[src/rtl/mpu_seq_ctrl.sv]
// mpu_seq_ctrl -- sequencer for a small output-stationary systolic array.
//
// Accepts one matrix job (A: SA_ROWS x SA_COLS, B: SA_COLS x SA_COLS).
// It streams SA_COLS operand beats into the array, where beat k carries
// column k of A and row k of B. It then collects SA_ROWS result rows,
// which arrive last row first. Finally it presents the assembled C matrix.
// A watchdog ends the drain phase if the array stops returning rows.
//
// Ports
//   clk, rst_n                     clock, async active-low reset
//   cmd_valid/cmd_ready, cmd_a/b   job command (A[i][k], B[k][j] packed row-major)
//   sa_in_valid/sa_in_ready        operand beat handshake toward the array
//   sa_in_a[i], sa_in_b[j]         A[i][k], B[k][j] for the current beat k
//   sa_in_c[j]                     partial-sum injection, always zero
//   sa_out_valid/sa_out_ready      result row handshake from the array
//   sa_out_c[j]                    one result row
//   res_valid/res_ready, res_c     job result, C[i][j] packed row-major
//   res_err                        job ended by watchdog (qualified by res_valid)
//   busy                           any state other than IDLE

// Per-column result storage: one C column, written one row at a time.
module mpu_seq_col #(
    parameter int SA_ROWS   = 2,
    parameter int OUT_WIDTH = 16,
    parameter int RW        = 1
) (
    input  logic                               clk,
    input  logic                               rst_n,
    input  logic                               clr,
    input  logic                               wr,
    input  logic [RW-1:0]                      row,
    input  logic [OUT_WIDTH-1:0]               din,
    output logic [SA_ROWS-1:0][OUT_WIDTH-1:0]  col
);
    always_ff @(posedge clk or negedge rst_n) begin
        if (!rst_n)
            col <= '0;
        else if (clr)
            col <= '0;
        else if (wr)
            col[row] <= din;
    end
endmodule

module mpu_seq_ctrl #(
    parameter int IN_WIDTH    = 4,
    parameter int OUT_WIDTH   = 16,
    parameter int SA_ROWS     = 2,
    parameter int SA_COLS     = 2,
    parameter int TIMEOUT_CYC = 64
) (
    input  logic                                    clk,
    input  logic                                    rst_n,
    input  logic                                    cmd_valid,
    output logic                                    cmd_ready,
    input  logic [SA_ROWS*SA_COLS*IN_WIDTH-1:0]     cmd_a,
    input  logic [SA_COLS*SA_COLS*IN_WIDTH-1:0]     cmd_b,
    output logic                                    sa_in_valid,
    input  logic                                    sa_in_ready,
    output logic [SA_ROWS-1:0][IN_WIDTH-1:0]        sa_in_a,
    output logic [SA_COLS-1:0][IN_WIDTH-1:0]        sa_in_b,
    output logic [SA_COLS-1:0][OUT_WIDTH-1:0]       sa_in_c,
    input  logic                                    sa_out_valid,
    output logic                                    sa_out_ready,
    input  logic [SA_COLS-1:0][OUT_WIDTH-1:0]       sa_out_c,
    output logic                                    res_valid,
    input  logic                                    res_ready,
    output logic [SA_ROWS*SA_COLS*OUT_WIDTH-1:0]    res_c,
    output logic                                    res_err,
    output logic                                    busy
);
    localparam int KW = (SA_COLS > 1) ? $clog2(SA_COLS) : 1;
    localparam int RW = (SA_ROWS > 1) ? $clog2(SA_ROWS) : 1;
    localparam int WW = (TIMEOUT_CYC > 1) ? $clog2(TIMEOUT_CYC) : 1;

    localparam logic [KW-1:0] K_LAST  = KW'(SA_COLS - 1);
    localparam logic [RW-1:0] R_LAST  = RW'(SA_ROWS - 1);
    localparam logic [WW-1:0] WD_LAST = WW'(TIMEOUT_CYC - 1);

    localparam logic [1:0] S_IDLE  = 2'd0;
    localparam logic [1:0] S_FEED  = 2'd1;
    localparam logic [1:0] S_DRAIN = 2'd2;
    localparam logic [1:0] S_DONE  = 2'd3;

    logic [1:0]                             state;
    logic [KW-1:0]                          k;
    logic [RW-1:0]                          r;
    logic [WW-1:0]                          wd;
    logic [SA_ROWS*SA_COLS*IN_WIDTH-1:0]    a_q;
    logic [SA_COLS*SA_COLS*IN_WIDTH-1:0]    b_q;
    logic                                   err_q;
    logic                                   accept;
    logic                                   row_wr;
    logic [SA_COLS-1:0][SA_ROWS-1:0][OUT_WIDTH-1:0] col_q;

    assign cmd_ready    = (state == S_IDLE);
    assign sa_in_valid  = (state == S_FEED);
    assign sa_out_ready = (state == S_DRAIN);
    assign res_valid    = (state == S_DONE);
    assign busy         = (state != S_IDLE);
    assign res_err      = err_q;

    assign accept = cmd_ready && cmd_valid;
    assign row_wr = sa_out_ready && sa_out_valid;

    always_ff @(posedge clk or negedge rst_n) begin
        if (!rst_n) begin
            state <= S_IDLE;
            k     <= '0;
            r     <= '0;
            wd    <= '0;
            a_q   <= '0;
            b_q   <= '0;
            err_q <= 1'b0;
        end else begin
            case (state)
                S_IDLE: if (cmd_valid) begin
                    a_q   <= cmd_a;
                    b_q   <= cmd_b;
                    k     <= '0;
                    r     <= R_LAST;
                    wd    <= '0;
                    err_q <= 1'b0;
                    state <= S_FEED;
                end
                S_FEED: if (sa_in_ready) begin
                    // k holds at its last value rather than wrapping
                    if (k == K_LAST) state <= S_DRAIN;
                    else             k     <= k + 1'b1;
                end
                S_DRAIN: begin
                    // an accepted row takes priority over watchdog expiry
                    if (sa_out_valid) begin
                        wd <= '0;
                        if (r == '0) state <= S_DONE;
                        else         r     <= r - 1'b1;
                    end else if (wd == WD_LAST) begin
                        err_q <= 1'b1;
                        state <= S_DONE;
                    end else begin
                        wd <= wd + 1'b1;
                    end
                end
                default: if (res_ready) state <= S_IDLE;
            endcase
        end
    end

    genvar i, j;
    generate
        for (i = 0; i < SA_ROWS; i++) begin : g_a
            assign sa_in_a[i] = a_q[(i*SA_COLS + int'(k))*IN_WIDTH +: IN_WIDTH];
        end
        for (j = 0; j < SA_COLS; j++) begin : g_col
            assign sa_in_b[j] = b_q[(int'(k)*SA_COLS + j)*IN_WIDTH +: IN_WIDTH];
            assign sa_in_c[j] = '0;

            mpu_seq_col #(
                .SA_ROWS   (SA_ROWS),
                .OUT_WIDTH (OUT_WIDTH),
                .RW        (RW)
            ) u_col (
                .clk   (clk),
                .rst_n (rst_n),
                .clr   (accept),
                .wr    (row_wr),
                .row   (r),
                .din   (sa_out_c[j]),
                .col   (col_q[j])
            );

            for (i = 0; i < SA_ROWS; i++) begin : g_res
                assign res_c[(i*SA_COLS + j)*OUT_WIDTH +: OUT_WIDTH] = col_q[j][i];
            end
        end
    endgenerate
endmodule

[config.mk]
export PLATFORM = asap7
export DESIGN_NAME = mpu_seq_ctrl
export DESIGN_NICKNAME = d
export VERILOG_FILES = /design/src/rtl/mpu_seq_ctrl.sv
export SDC_FILE = /design/constraint.sdc
export NUM_CORES = 1
export LEC_CHECK = 0
export ABC_CLOCK_PERIOD_IN_PS = 380
export BUFFER_PORTS_ARGS = -buffer_cell BUFx2_ASAP7_75t_R
export CAP_MARGIN = 40
export CORE_MARGIN = 1.5
export CORE_UTILIZATION = 45
export CORNER = BC
export CTS_BUF_LIST = BUFx8_ASAP7_75t_R
export DETAILED_ROUTE_END_ITERATION = 7
export PLACE_DENSITY = 0.74
export REMOVE_ABC_BUFFERS = 1
export SLEW_MARGIN = 10
export SYNTH_ARGS = -nofsm -noshare
export SYNTH_HDL_FRONTEND = slang
export SYNTH_SLANG_ARGS = --single-unit
[constraint.sdc]
# times in ps, capacitances in fF
create_clock -name clk -period 380 [get_ports clk]
set_clock_uncertainty 15 [all_clocks]
set_input_delay 19 -clock clk [delete_from_list [all_inputs] [get_ports clk]]
set_output_delay 19 -clock clk [all_outputs]
set_load 1 [all_outputs]
Word-level counts from Yosys, hierarchy flattened --
Cells that the tools add are included.
Operators by class: reduce and logical (&&, ||, !) cells 15, magnitude comparators 2, add/subtract/negate cells 5, mux-type cells 31, shift operators 4, eq/ne operators 13
Operators by type and width (number):
- 32-bit 2-to-1 mux | 4
- 32-bit bitwise mux | 2
- 16-bit by 6-bit variable part select with 4-bit output | 2
- 6-bit 2-to-1 mux | 3
- 16-bit demux with 1-bit select | 1
- 16-bit 2-to-1 mux | 1
- 16-bit by 4-bit variable part select with 4-bit output | 1
- 16-bit by 5-bit variable part select with 4-bit output | 1
- 2-bit 2-to-1 mux | 7
- 6-bit one-hot mux with 2 select lines | 1
- 3-bit AND reduction | 3
- 1-bit 2-to-1 mux | 8
- 2-bit nonzero test | 4
- 6-bit by 1-bit adder with 6-bit output, second input constant | 1
- 6-bit == test, second input constant | 1
- 2-bit by 1-bit != test with 1-bit output, second input constant | 3
- 2-bit != test, second input constant | 3
- 3-bit != test, second input constant | 2
- 1-bit one-hot mux with 2 select lines | 3
- 2-bit one-hot mux with 3 select lines | 1
- 6-bit AND reduction | 1
- 2-bit == test, second input constant | 2
- 4-bit AND reduction | 1
- 4-bit nonzero test | 1
- 11 further kinds | 13
Word-level totals: input bits 70, output and inout port bits 118, register bits 107, word-level logic and storage cells 81

Logic depth before layout (Yosys ltp) --
Gate-level depths: netlist (run 1).
word-level depth 7, gate-level depth with buffers 7, gate-level depth less buffers 5

Modules after synthesis --
A second synthesis (run 1) with hierarchy kept.
Unflattened totals: cells, all modules 596, area, all modules 83.558 um^2
Modules (own cells, without submodules):
- mpu_seq_col | cells an instance 179, sequential area each 12.131 um^2, times used 2, area an instance 24.582 um^2
- mpu_seq_ctrl | cells an instance 238, sequential area each 16.300 um^2, times used 1, area an instance 34.394 um^2

Worst setup path before layout (run 1) --
Ideal clock, no wire load.
path type flip-flop to flip-flop, from register wd[2], to register state[0], path buffers 0, cell stages (with the launch flop) 6, path slack 192.1 ps, library setup time 15.4 ps, arrival time 157.5 ps, required time 349.6 ps, period minus slack after synthesis 187.9 ps, cells stage by stage DFFASRHQNx1 -> OR4x1 -> OA221x2 -> AND2x4 -> OR4x1 -> XNOR2x1
Between the ends: longest elaborated chain between the ends 3
RTL lines:
- start, declared | RTL line 88 | logic [WW-1:0] wd;
- start signal, assigned | RTL line 141 | wd <= wd + 1'b1;
- 6-bit == test | RTL line 137 | end else if (wd == WD_LAST) begin
- 3-bit by 2-bit != test with 1-bit output (no line)
- 6-bit AND reduction (no line)
- end signal, assigned | RTL line 135 | if (r == '0) state <= S_DONE;
- end signal, assigned | RTL line 139 | state <= S_DONE;
- end signal, assigned | RTL line 144 | default: if (res_ready) state <= S_IDLE;
- end, declared | RTL line 85 | logic [1:0] state;
Every way passes these cells. A chain may end at the register's enable or synchronous reset.

Final worst setup path (run 1) --
from register state[1], to register g_col[0].u_col.col[14] (netlist name)
Between the ends: longest elaborated chain between the ends 3, elaborated cells between the ends (all ways) 6, classes of those cells 1 x eq/ne; 1 x mux; 4 x reduce/logical
RTL lines:
- start signal, assigned | RTL line 108 | state <= S_IDLE;
- start signal, assigned | RTL line 124 | state <= S_FEED;
- start signal, assigned | RTL line 128 | if (k == K_LAST) state <= S_DRAIN;
- 2-bit == test / 2-bit logical NOT (equally long branches) | RTL line 98, 96
- 1-bit logical AND, on equally long branches | RTL line 104, 103
- 2-bit nonzero test (no line) / 32-bit 2-to-1 mux (equally long branches)
- end signal, assigned by index | RTL line 41 | col[row] <= din;
- end, declared | RTL line 33 | output logic [SA_ROWS-1:0][OUT_WIDTH-1:0] col
Parallel ways exist; a longest one is shown, timed or not.

==> implementation parameters, run 1 <==
Parameter                              Value

Status
  Outcome    completed

STA
  Slew Limit Fails    0
  Slew margin rel.    0.5287
  Worst slew pin tran    150.8 ps
  Final Hold Fails    0
  Final setup violation count    0
  Post-layout min period    279.7 ps
  Setup repair after global routing missed its margin    no
  Max Freq    3.575 GHz
  Post-route clock period utilization    0.7361

Global routing
  Remaining Overflow, GRT    0
  Global-route wire length before repair    2.912 mm
  GRT Util Overall    0.09226
  Largest net degree at the start of global routing    54
  Number of global-route vias before repair    5890

Clock tree
  Num CTS Buffers    9
  H-tree depth reported by CTS    3
  Clock tree from TritonCTS    built
  CTS Root Buffer Type    BUFx8_ASAP7_75t_R
  Clock transition at the register clock pins on the worst setup and hold paths after CTS    15 ps
  Number of buffers between clock root and the deepest sink    2
  Worst-Skew Late Latency    43 ps
  Clock sink total    107

Floorplan
  Die outline width    15.63 um
  CORE AREA    156.3 um^2
  Initial core utilization    0.4592
  Die Y-Extent    15.63 um
  Floorplan die area    244.2 um^2
  Number of top-level pins    188
  Number of placement rows    46

Synthesis
  Instance count of the mapped netlist    457
  Number of warnings issued by yosys    1
  Proportion of synthesized chip area in sequential cells    0.5652
  Syn_area_per_cell    0.1570 um^2
  Largest cells by area after synthesis    DFFASRHQNx1_ASAP7_75t_R 57%, AO22x1_ASAP7_75t_R 7.7%, AO21x1_ASAP7_75t_R 5.1%
  Post-synthesis simple-gate area fraction    0.1006
  Predominant post-synthesis flop cell    DFFASRHQNx1_ASAP7_75t_R
  Top cells by count, synth    107 x DFFASRHQNx1_ASAP7_75t_R, 78 x INVx1_ASAP7_75t_R, 48 x BUFx2_ASAP7_75t_R
  Main combinational cell family by area after synthesis    compound AO/OA/AOI/OAI gates
  Xor/xnor cell area share of the yosys netlist    0.004673
  Post-synthesis instance area    71.76 um^2
  Library cells used by synthesis    33
  Post-synthesis share of cell area spent on full adders, half adders and majority gates    0
  Post-synthesis sequential element count    107
  Leading area contributor after synthesis    DFFASRHQNx1_ASAP7_75t_R
  Fraction of registers with async set or reset after synthesis    1.000
  Compound-gate portion of the synthesized area    0.2158
  Most numerous cell in the Yosys netlist    DFFASRHQNx1_ASAP7_75t_R
  Yosys top cell area share    0.5652

Pwr
  Switching fraction of total power    0.3610
  Power density of the placed cells    18740 mW/mm^2
  Peak supply drop    4411 uV
  Sequential Power Share    0.360
  Internal power    1289 uW
  Leak pwr    0.04848 uW
  P_sw    728.4 uW
  Combinational cell fraction of total power    0.507
  Share of total power in the clock network    0.133

Placement
  Detailed Place HPWL    1.276 mm
  Final weighted congestion in routability-driven placement    0.5547
  Placed Area    87.90 um^2
  Number of buffers inserted by port buffering    155

Setup path
  Worst setup path class    reg -> reg
  Worst path arrival time    302 ps
  Largest driver fanout on the critical path    33
  Critical Path End Type    flop
  Crit path required time    402 ps
  Type of origin of the critical path    flop

Flow run
  Number of max-cap violations    0

Finish
  Final core utilization    0.6889
  Post-Layout Inst Area    107.7 um^2
  Fraction of final layout cells with drive strength greater than 1    0.4900
  Fill cell count    709
  Number of diodes    0
  Growth of design area from synthesis to finish    50.02%
  Net total in the final layout    1014

Route
  First drt pass iteration count    3
  Vias after detailed routing    6324
  Wire length per cell    1.910 um
  First DRT Iteration DRCs    160
  Via-per-instance ratio    6.075
  Final antenna-violating net count    0
  Total detailed-routing wirelength    1.988 mm
  Drc violations    0

Worst hold path
  Worst Hold Class    in -> async
[worst max-delay path, stage by stage (launching register included)]
cell,delay (ps)
DFFASRHQNx1_ASAP7_75t_R,68
INVx5_ASAP7_75t_R,17
AND2x4_ASAP7_75t_R,16
AND3x2_ASAP7_75t_R,52
NOR2x2_ASAP7_75t_R,53
AO22x2_ASAP7_75t_R,37
[metrics by stage]
| stage | total power, uW | TNS, ps | instances | setup slack (ps) | hold WS, ps |
|---|---|---|---|---|---|
| 5_1_grt | 2086 | 0 | 1041 | 94.96 | 1.846 |
| 3_5_place_dp | 1567 | 0 | 789 | 109.9 | 18.98 |
| 6_report | 2018 | 0 | 1041 | 100.3 | 1.518 |
| 3_3_place_gp | 1548 | 0 | 788 | 114.4 | 18.70 |
| 2_1_floorplan | 1285 | -560.4 | 538 | -17.65 | -12.90 |
| 4_1_cts | 1956 | 0 | 968 | 107.9 | -26.68 |
[final timing paths]
| kind | start | end | slack [ps] | depth (start not counted) |
|---|---|---|---|---|
| setup / recovery | state[1] | g_col[0].u_col.col[14] | 100 | 5 |
| hold / removal | rst_n | a_q[4] | 2 | 4 |
| setup reg to reg | state[1] | g_col[0].u_col.col[14] | 100 | 5 |
| hold reg to reg | wd[5] | wd[5] | 25 | 1 |
| max in group asynchronous | rst_n | g_col[0].u_col.col[10] | 290 | 5 |
| min in group clk | res_ready | state[1] | 5 | 6 |
[power by group through the flow]
stage	Clock, uW	Sequential, uW	Combinational [uW]
2_1_floorplan	0	721	564
6_report	268	727	1020
3_5_place_dp	0	736	832
4_1_cts	269	727	961
5_1_grt	280	737	1070
3_3_place_gp	0	731	817
[cell type report]
class / count / area [um^2] / area share
clock inverters: 7 / 0.7290 / 0.006771
repair buffers: 395 / 29.39 / 0.2730
tie cells: 139 / 6.080 / 0.05647
well taps: 92 / 2.683 / 0.02492
inverters: 80 / 3.587 / 0.03332
multi-input cells: 212 / 23.05 / 0.2141
flip-flops and latches: 107 / 40.56 / 0.3768
clock buffers: 9 / 1.575 / 0.01463
[flip-flops by register name, indices dropped and copies added (netlist names)]
name,cells
r,1
k,1
a_q,16
b_q,16
g_col.u_col.col,64
wd,6
res_err,1
state,2
[what timing repair did]
item	in CTS	in global routing
setup buffers	0	0
hold buffers	163	72
endpoints found under the hold margin	115	56
resized for setup	0	0
[cells in the final DEF (no fill, tap or decap), types with 22 or more instances in the layout]
master | netlist | layout
TIEHIx1_ASAP7_75t_R | 1 | 107
TIELOx1_ASAP7_75t_R | 1 | 32
AO22x2_ASAP7_75t_R | 22 | 22
AO21x1_ASAP7_75t_R | 42 | 42
BUFx2_ASAP7_75t_R | 48 | 390
NOR2x1_ASAP7_75t_R | 35 | 35
INVx1_ASAP7_75t_R | 78 | 80
AO22x1_ASAP7_75t_R | 42 | 42
DFFASRHQNx1_ASAP7_75t_R | 107 | 107
[metal layers]
| metal | wire length (um) | global-route usage | part of all wire | vias up |
|---|---|---|---|---|
| M1 | - | - | - | 2291 |
| M2 | 607 | 0.1829 | 0.31 | 3355 |
| M3 | 1016 | 0.1932 | 0.51 | 548 |
| M4 | 241 | 0.03608 | 0.12 | 130 |
| M5 | 123 | 0.03885 | 0.062 | 0 |
| M6 | 0 | 0 | 0 | 0 |
| M7 | 0 | 0 | 0 | - |
[cells by family after synthesis]
family | after synthesis
other cells | 2
flops | 107
compound gates | 131
buf+inv | 136
xor+xnor | 2
simple gates | 79
Power figures use the tool's default switching activity.
==> run 2, diff against run 1 <==
- ABC_AREA: default -> 1
- ABC_CLOCK_PERIOD_IN_PS: 380 -> 230
- PLACE_DENSITY: 0.74 -> 0.76
- clock period: 380 -> 230 ps (I/O delays scaled with it)
==> run 2 against run 1 <==
Effect of this change:
- first-iteration DRC count rose by 14%
- sequential share of layout area fell by 2.0 points
- global-route usage fell by 0.19 points
- cell count rose by 9.4%
- total power rose by 86%
- critical path type unchanged
- wire length rose by 1.8%
- die area rose by 3.8%
- combinational power rose by 90%
- via count rose by 4.1%
- critical endpoint is now g_col[1].u_col.col[0]
- largest cell class unchanged
==> implementation parameters, run 2 <==
Parameter                              Value

Status
  Outcome    completed

Global routing
  Number of global-route vias before repair    5999 (+1.9%)
  Remaining Overflow, GRT    0 (unchanged)
  Global-route wire length before repair    2.909 mm (-0.10%)
  GRT Util Overall    0.09033 (-0.001923)
  Largest net degree at the start of global routing    108 (+100%)

Setup path
  Worst reg2reg path endpoint    g_col[1].u_col.col[0]
  Crit path required time    245 ps (-157 ps)
  Crit-path slowest cell    DFFASRHQNx1_ASAP7_75t_R
  Count of cells along the worst register-to-register path    8 (+3)
  Top delay family on crit path    buffers and inverters
  Largest driver fanout on the critical path    32 (-3.0%)
  Type of origin of the critical path    flop
  Critical Path Start    state[1]
  Sum of buffers and inverters on the critical path    4 (+3)
  Worst setup slack for register-to-register paths    7 ps (-93 ps)
  Critical Path, Cell by Cell    INVx2, NAND3x2, INVx2, NAND2x2, NAND2x2, BUFx6f, OAI22x1, BUFx2
  Worst R2R Start    state[1]
  Critical Path Max Stage Delay    60 ps (-9 ps)
  Worst path arrival time    238 ps (-64 ps)
  Worst setup path class    reg -> reg
  Critical Path End Type    flop

Finish
  Fill cell count    708 (-0.14%)
  Fraction of final layout cells with drive strength greater than 1    0.4478 (-0.04214)
  Most common cell after layout, fill and taps aside    BUFx2_ASAP7_75t_R
  Max reg flops    64 (unchanged)
  Largest registers    g_col.u_col.col: 64 flops, a_q: 16 flops, b_q: 16 flops
  Number of diodes    0 (unchanged)
  Post-Layout Inst Area    113.6 um^2 (+5.5%)
  Register with the highest flop count    g_col.u_col.col
  Net total in the final layout    1110 (+9.5%)
  Growth of design area from synthesis to finish    51.15%
  Non-Filler Instances    1139 (+9.4%)
  Commonest cells after routing, fill and taps aside    417 x BUFx2_ASAP7_75t_R, 129 x INVx1_ASAP7_75t_R, 107 x DFFASRHQNx1_ASAP7_75t_R, 107 x TIEHIx1_ASAP7_75t_R, 58 x NOR2x1_ASAP7_75t_R

STA
  Final Hold Fails    0 (unchanged)
  Post-layout min period    223.2 ps (-56.52 ps)
  Slew Limit Fails    0 (unchanged)
  Max Freq    4.480 GHz (+25%)
  Final setup violation count    0 (unchanged)
  Final setup slack of the worst path    6.787 ps (-93.48 ps)
  Worst slew pin tran    114.1 ps (-36.68 ps)
  Slew margin rel.    0.6433 (+0.1146)
  Post-route clock period utilization    0.9705 (+0.2344)

Synthesis
  Compound-gate portion of the synthesized area    0.1893 (-0.02647)
  Fraction of registers with async set or reset after synthesis    1.000 (unchanged)
  Post-synthesis simple-gate area fraction    0.1235 (+0.02298)
  Predominant post-synthesis flop cell    DFFASRHQNx1_ASAP7_75t_R
  Post-synthesis sequential element count    107 (unchanged)
  Library cells used by synthesis    28 (-15%)
  Xor/xnor cell area share of the yosys netlist    0.004267 (-0.0004060)
  Proportion of synthesized chip area in sequential cells    0.5396 (-0.02565)
  Main combinational cell family by area after synthesis    compound AO/OA/AOI/OAI gates
  Largest cells by area after synthesis    DFFASRHQNx1_ASAP7_75t_R 54%, INVx1_ASAP7_75t_R 7.4%, NOR2x1_ASAP7_75t_R 6.7%
  Instance count of the mapped netlist    516 (+13%)
  Yosys top cell area share    0.5396 (-0.02565)
  Post-synthesis instance area    75.17 um^2 (+4.8%)
  Leading area contributor after synthesis    DFFASRHQNx1_ASAP7_75t_R
  Top cells by count, synth    128 x INVx1_ASAP7_75t_R, 107 x DFFASRHQNx1_ASAP7_75t_R, 58 x NOR2x1_ASAP7_75t_R
  Post-synthesis share of cell area spent on full adders, half adders and majority gates    0 (unchanged)
  Most numerous cell in the Yosys netlist    INVx1_ASAP7_75t_R
  Syn_area_per_cell    0.1457 um^2 (-7.2%)
  Number of warnings issued by yosys    1 (unchanged)

Floorplan
  CORE AREA    163.8 um^2 (+4.8%)
  Floorplan die area    253.6 um^2 (+3.8%)
  Number of placement rows    47 (+2.2%)
  Die outline width    15.92 um (+1.9%)
  Initial core utilization    0.4590 (about the same)
  Die Y-Extent    15.92 um (+1.9%)
  Number of top-level pins    188 (unchanged)

Route
  First drt pass iteration count    4 (+1)
  Total detailed-routing wirelength    2.024 mm (+1.8%)
  Drc violations    0 (unchanged)
  First DRT Iteration DRCs    182 (+14%)
  Final antenna-violating net count    0 (unchanged)
  Via-per-instance ratio    5.782 (-4.8%)
  Vias after detailed routing    6586 (+4.1%)
  Wire length per cell    1.777 um (-6.9%)

Clock tree
  Number of buffers between clock root and the deepest sink    2 (unchanged)
  Num CTS Buffers    9 (unchanged)
  Clock sink total    107 (unchanged)
  H-tree depth reported by CTS    3 (unchanged)
  Worst-Skew Late Latency    43 ps (about the same)
  Clock tree from TritonCTS    built
  Clock transition at the register clock pins on the worst setup and hold paths after CTS    16 ps (about the same)
  CTS Root Buffer Type    BUFx8_ASAP7_75t_R

Placement
  Number of buffers inserted by port buffering    155 (unchanged)
  Post-placement setup slack    19.94 ps (-89.95 ps)
  Detailed Place HPWL    1.291 mm (+1.2%)
  Placed Area    91.55 um^2 (+4.1%)
  Final weighted congestion in routability-driven placement    0.5782 (+4.2%)
  Total placed cells including tap cells    856 (+8.5%)

Worst hold path
  Worst Hold Class    in -> reg
  End of the worst hold path    state[1]
  Count of cells along the worst hold path    6
  Hold path startpoint    cmd_valid

Flow run
  Number of max-cap violations    0 (unchanged)

Pwr
  Peak supply drop    8394 uV (+90%)
  Leak pwr    0.04978 uW (+2.7%)
  Power density of the placed cells    33110 mW/mm^2 (+77%)
==> run 2: how the worst max path moves through the flow <==
| stage | endpoint | slack [ps] | cells after the start |
|---|---|---|---|
| after floorplan | g_col[0].u_col.col[16] | -88 | 4 |
| after global placement | state[1] | 22 | 8 |
| after detailed placement | state[1] | 20 | 8 |
| after CTS | g_col[1].u_col.col[8] | 6 | 8 |
| after global routing | g_col[1].u_col.col[13] | -0.07 | 8 |
| final | g_col[1].u_col.col[0] | 7 | 8 |
==> run 2: final cells by class <==
class | instances | area (um^2) | share of cell area
multi-input cells | 217 | 23.84 | 0.2098
inverters | 133 | 5.890 | 0.05184
flip-flops and latches | 107 | 40.56 | 0.3570
repair buffers | 433 | 32.27 | 0.2840
clock inverters | 6 | 0.4957 | 0.004363
clock buffers | 10 | 1.750 | 0.01540
well taps | 94 | 2.741 | 0.02412
tie cells | 139 | 6.080 | 0.05351
==> run 2: cell families after synthesis <==
group	count (synthesis)
AOI/OAI and AO/OA	123
and+or+nand+nor	92
DFF	107
buffers and inverters	190
xor gates and xnor gates	2
other	2
==> run 2: tightest hold or removal path: stages <==
cell	delay (ps)
BUFx2_ASAP7_75t_R	11
BUFx2_ASAP7_75t_R	13
INVx1_ASAP7_75t_R	10
NAND3x1_ASAP7_75t_R	10
NAND2x1_ASAP7_75t_R	10
AOI21x1_ASAP7_75t_R	6
==> run 2: through the flow <==
| step | TNS, ps | util | hold slack, ps | total power (uW) |
|---|---|---|---|---|
| floorplan | -6166 | - | -20.40 | 2380 |
| global placement | 0 | 0.5590 | 10.71 | 2910 |
| detailed placement | 0 | 0.5590 | 11.31 | 2940 |
| CTS | 0 | 0.6506 | -34.23 | 3624 |
| global route | -0.06911 | 0.6938 | 0.6108 | 3893 |
| finish | 0 | 0.6938 | 1.561 | 3761 |
==> run 2: layer usage <==
layer	vias up	global-route usage	wire length, um
M7	-	0	0
M6	0	0	0
M5	0	0.03353	105
M4	119	0.02860	223
M3	491	0.2000	1088
M2	3506	0.1765	607
M1	2470	-	-
==> run 2: what timing repair did <==
item / 4_1_cts / 5_1_grt
endpoints found under the setup margin: 0 / 21
hold endpoints to repair: 213 / 111
hold buffers: 175 / 87
gates resized for setup: 0 / 0
setup buffers: 0 / 4
==> run 2: report_power, final <==
| group | internal, uW | switching, uW |
|---|---|---|
| Combinational | 1010 | 930 |
| Sequential | 1120 | 241 |
| Clock | 213 | 249 |
| Total | 2340 | 1420 |
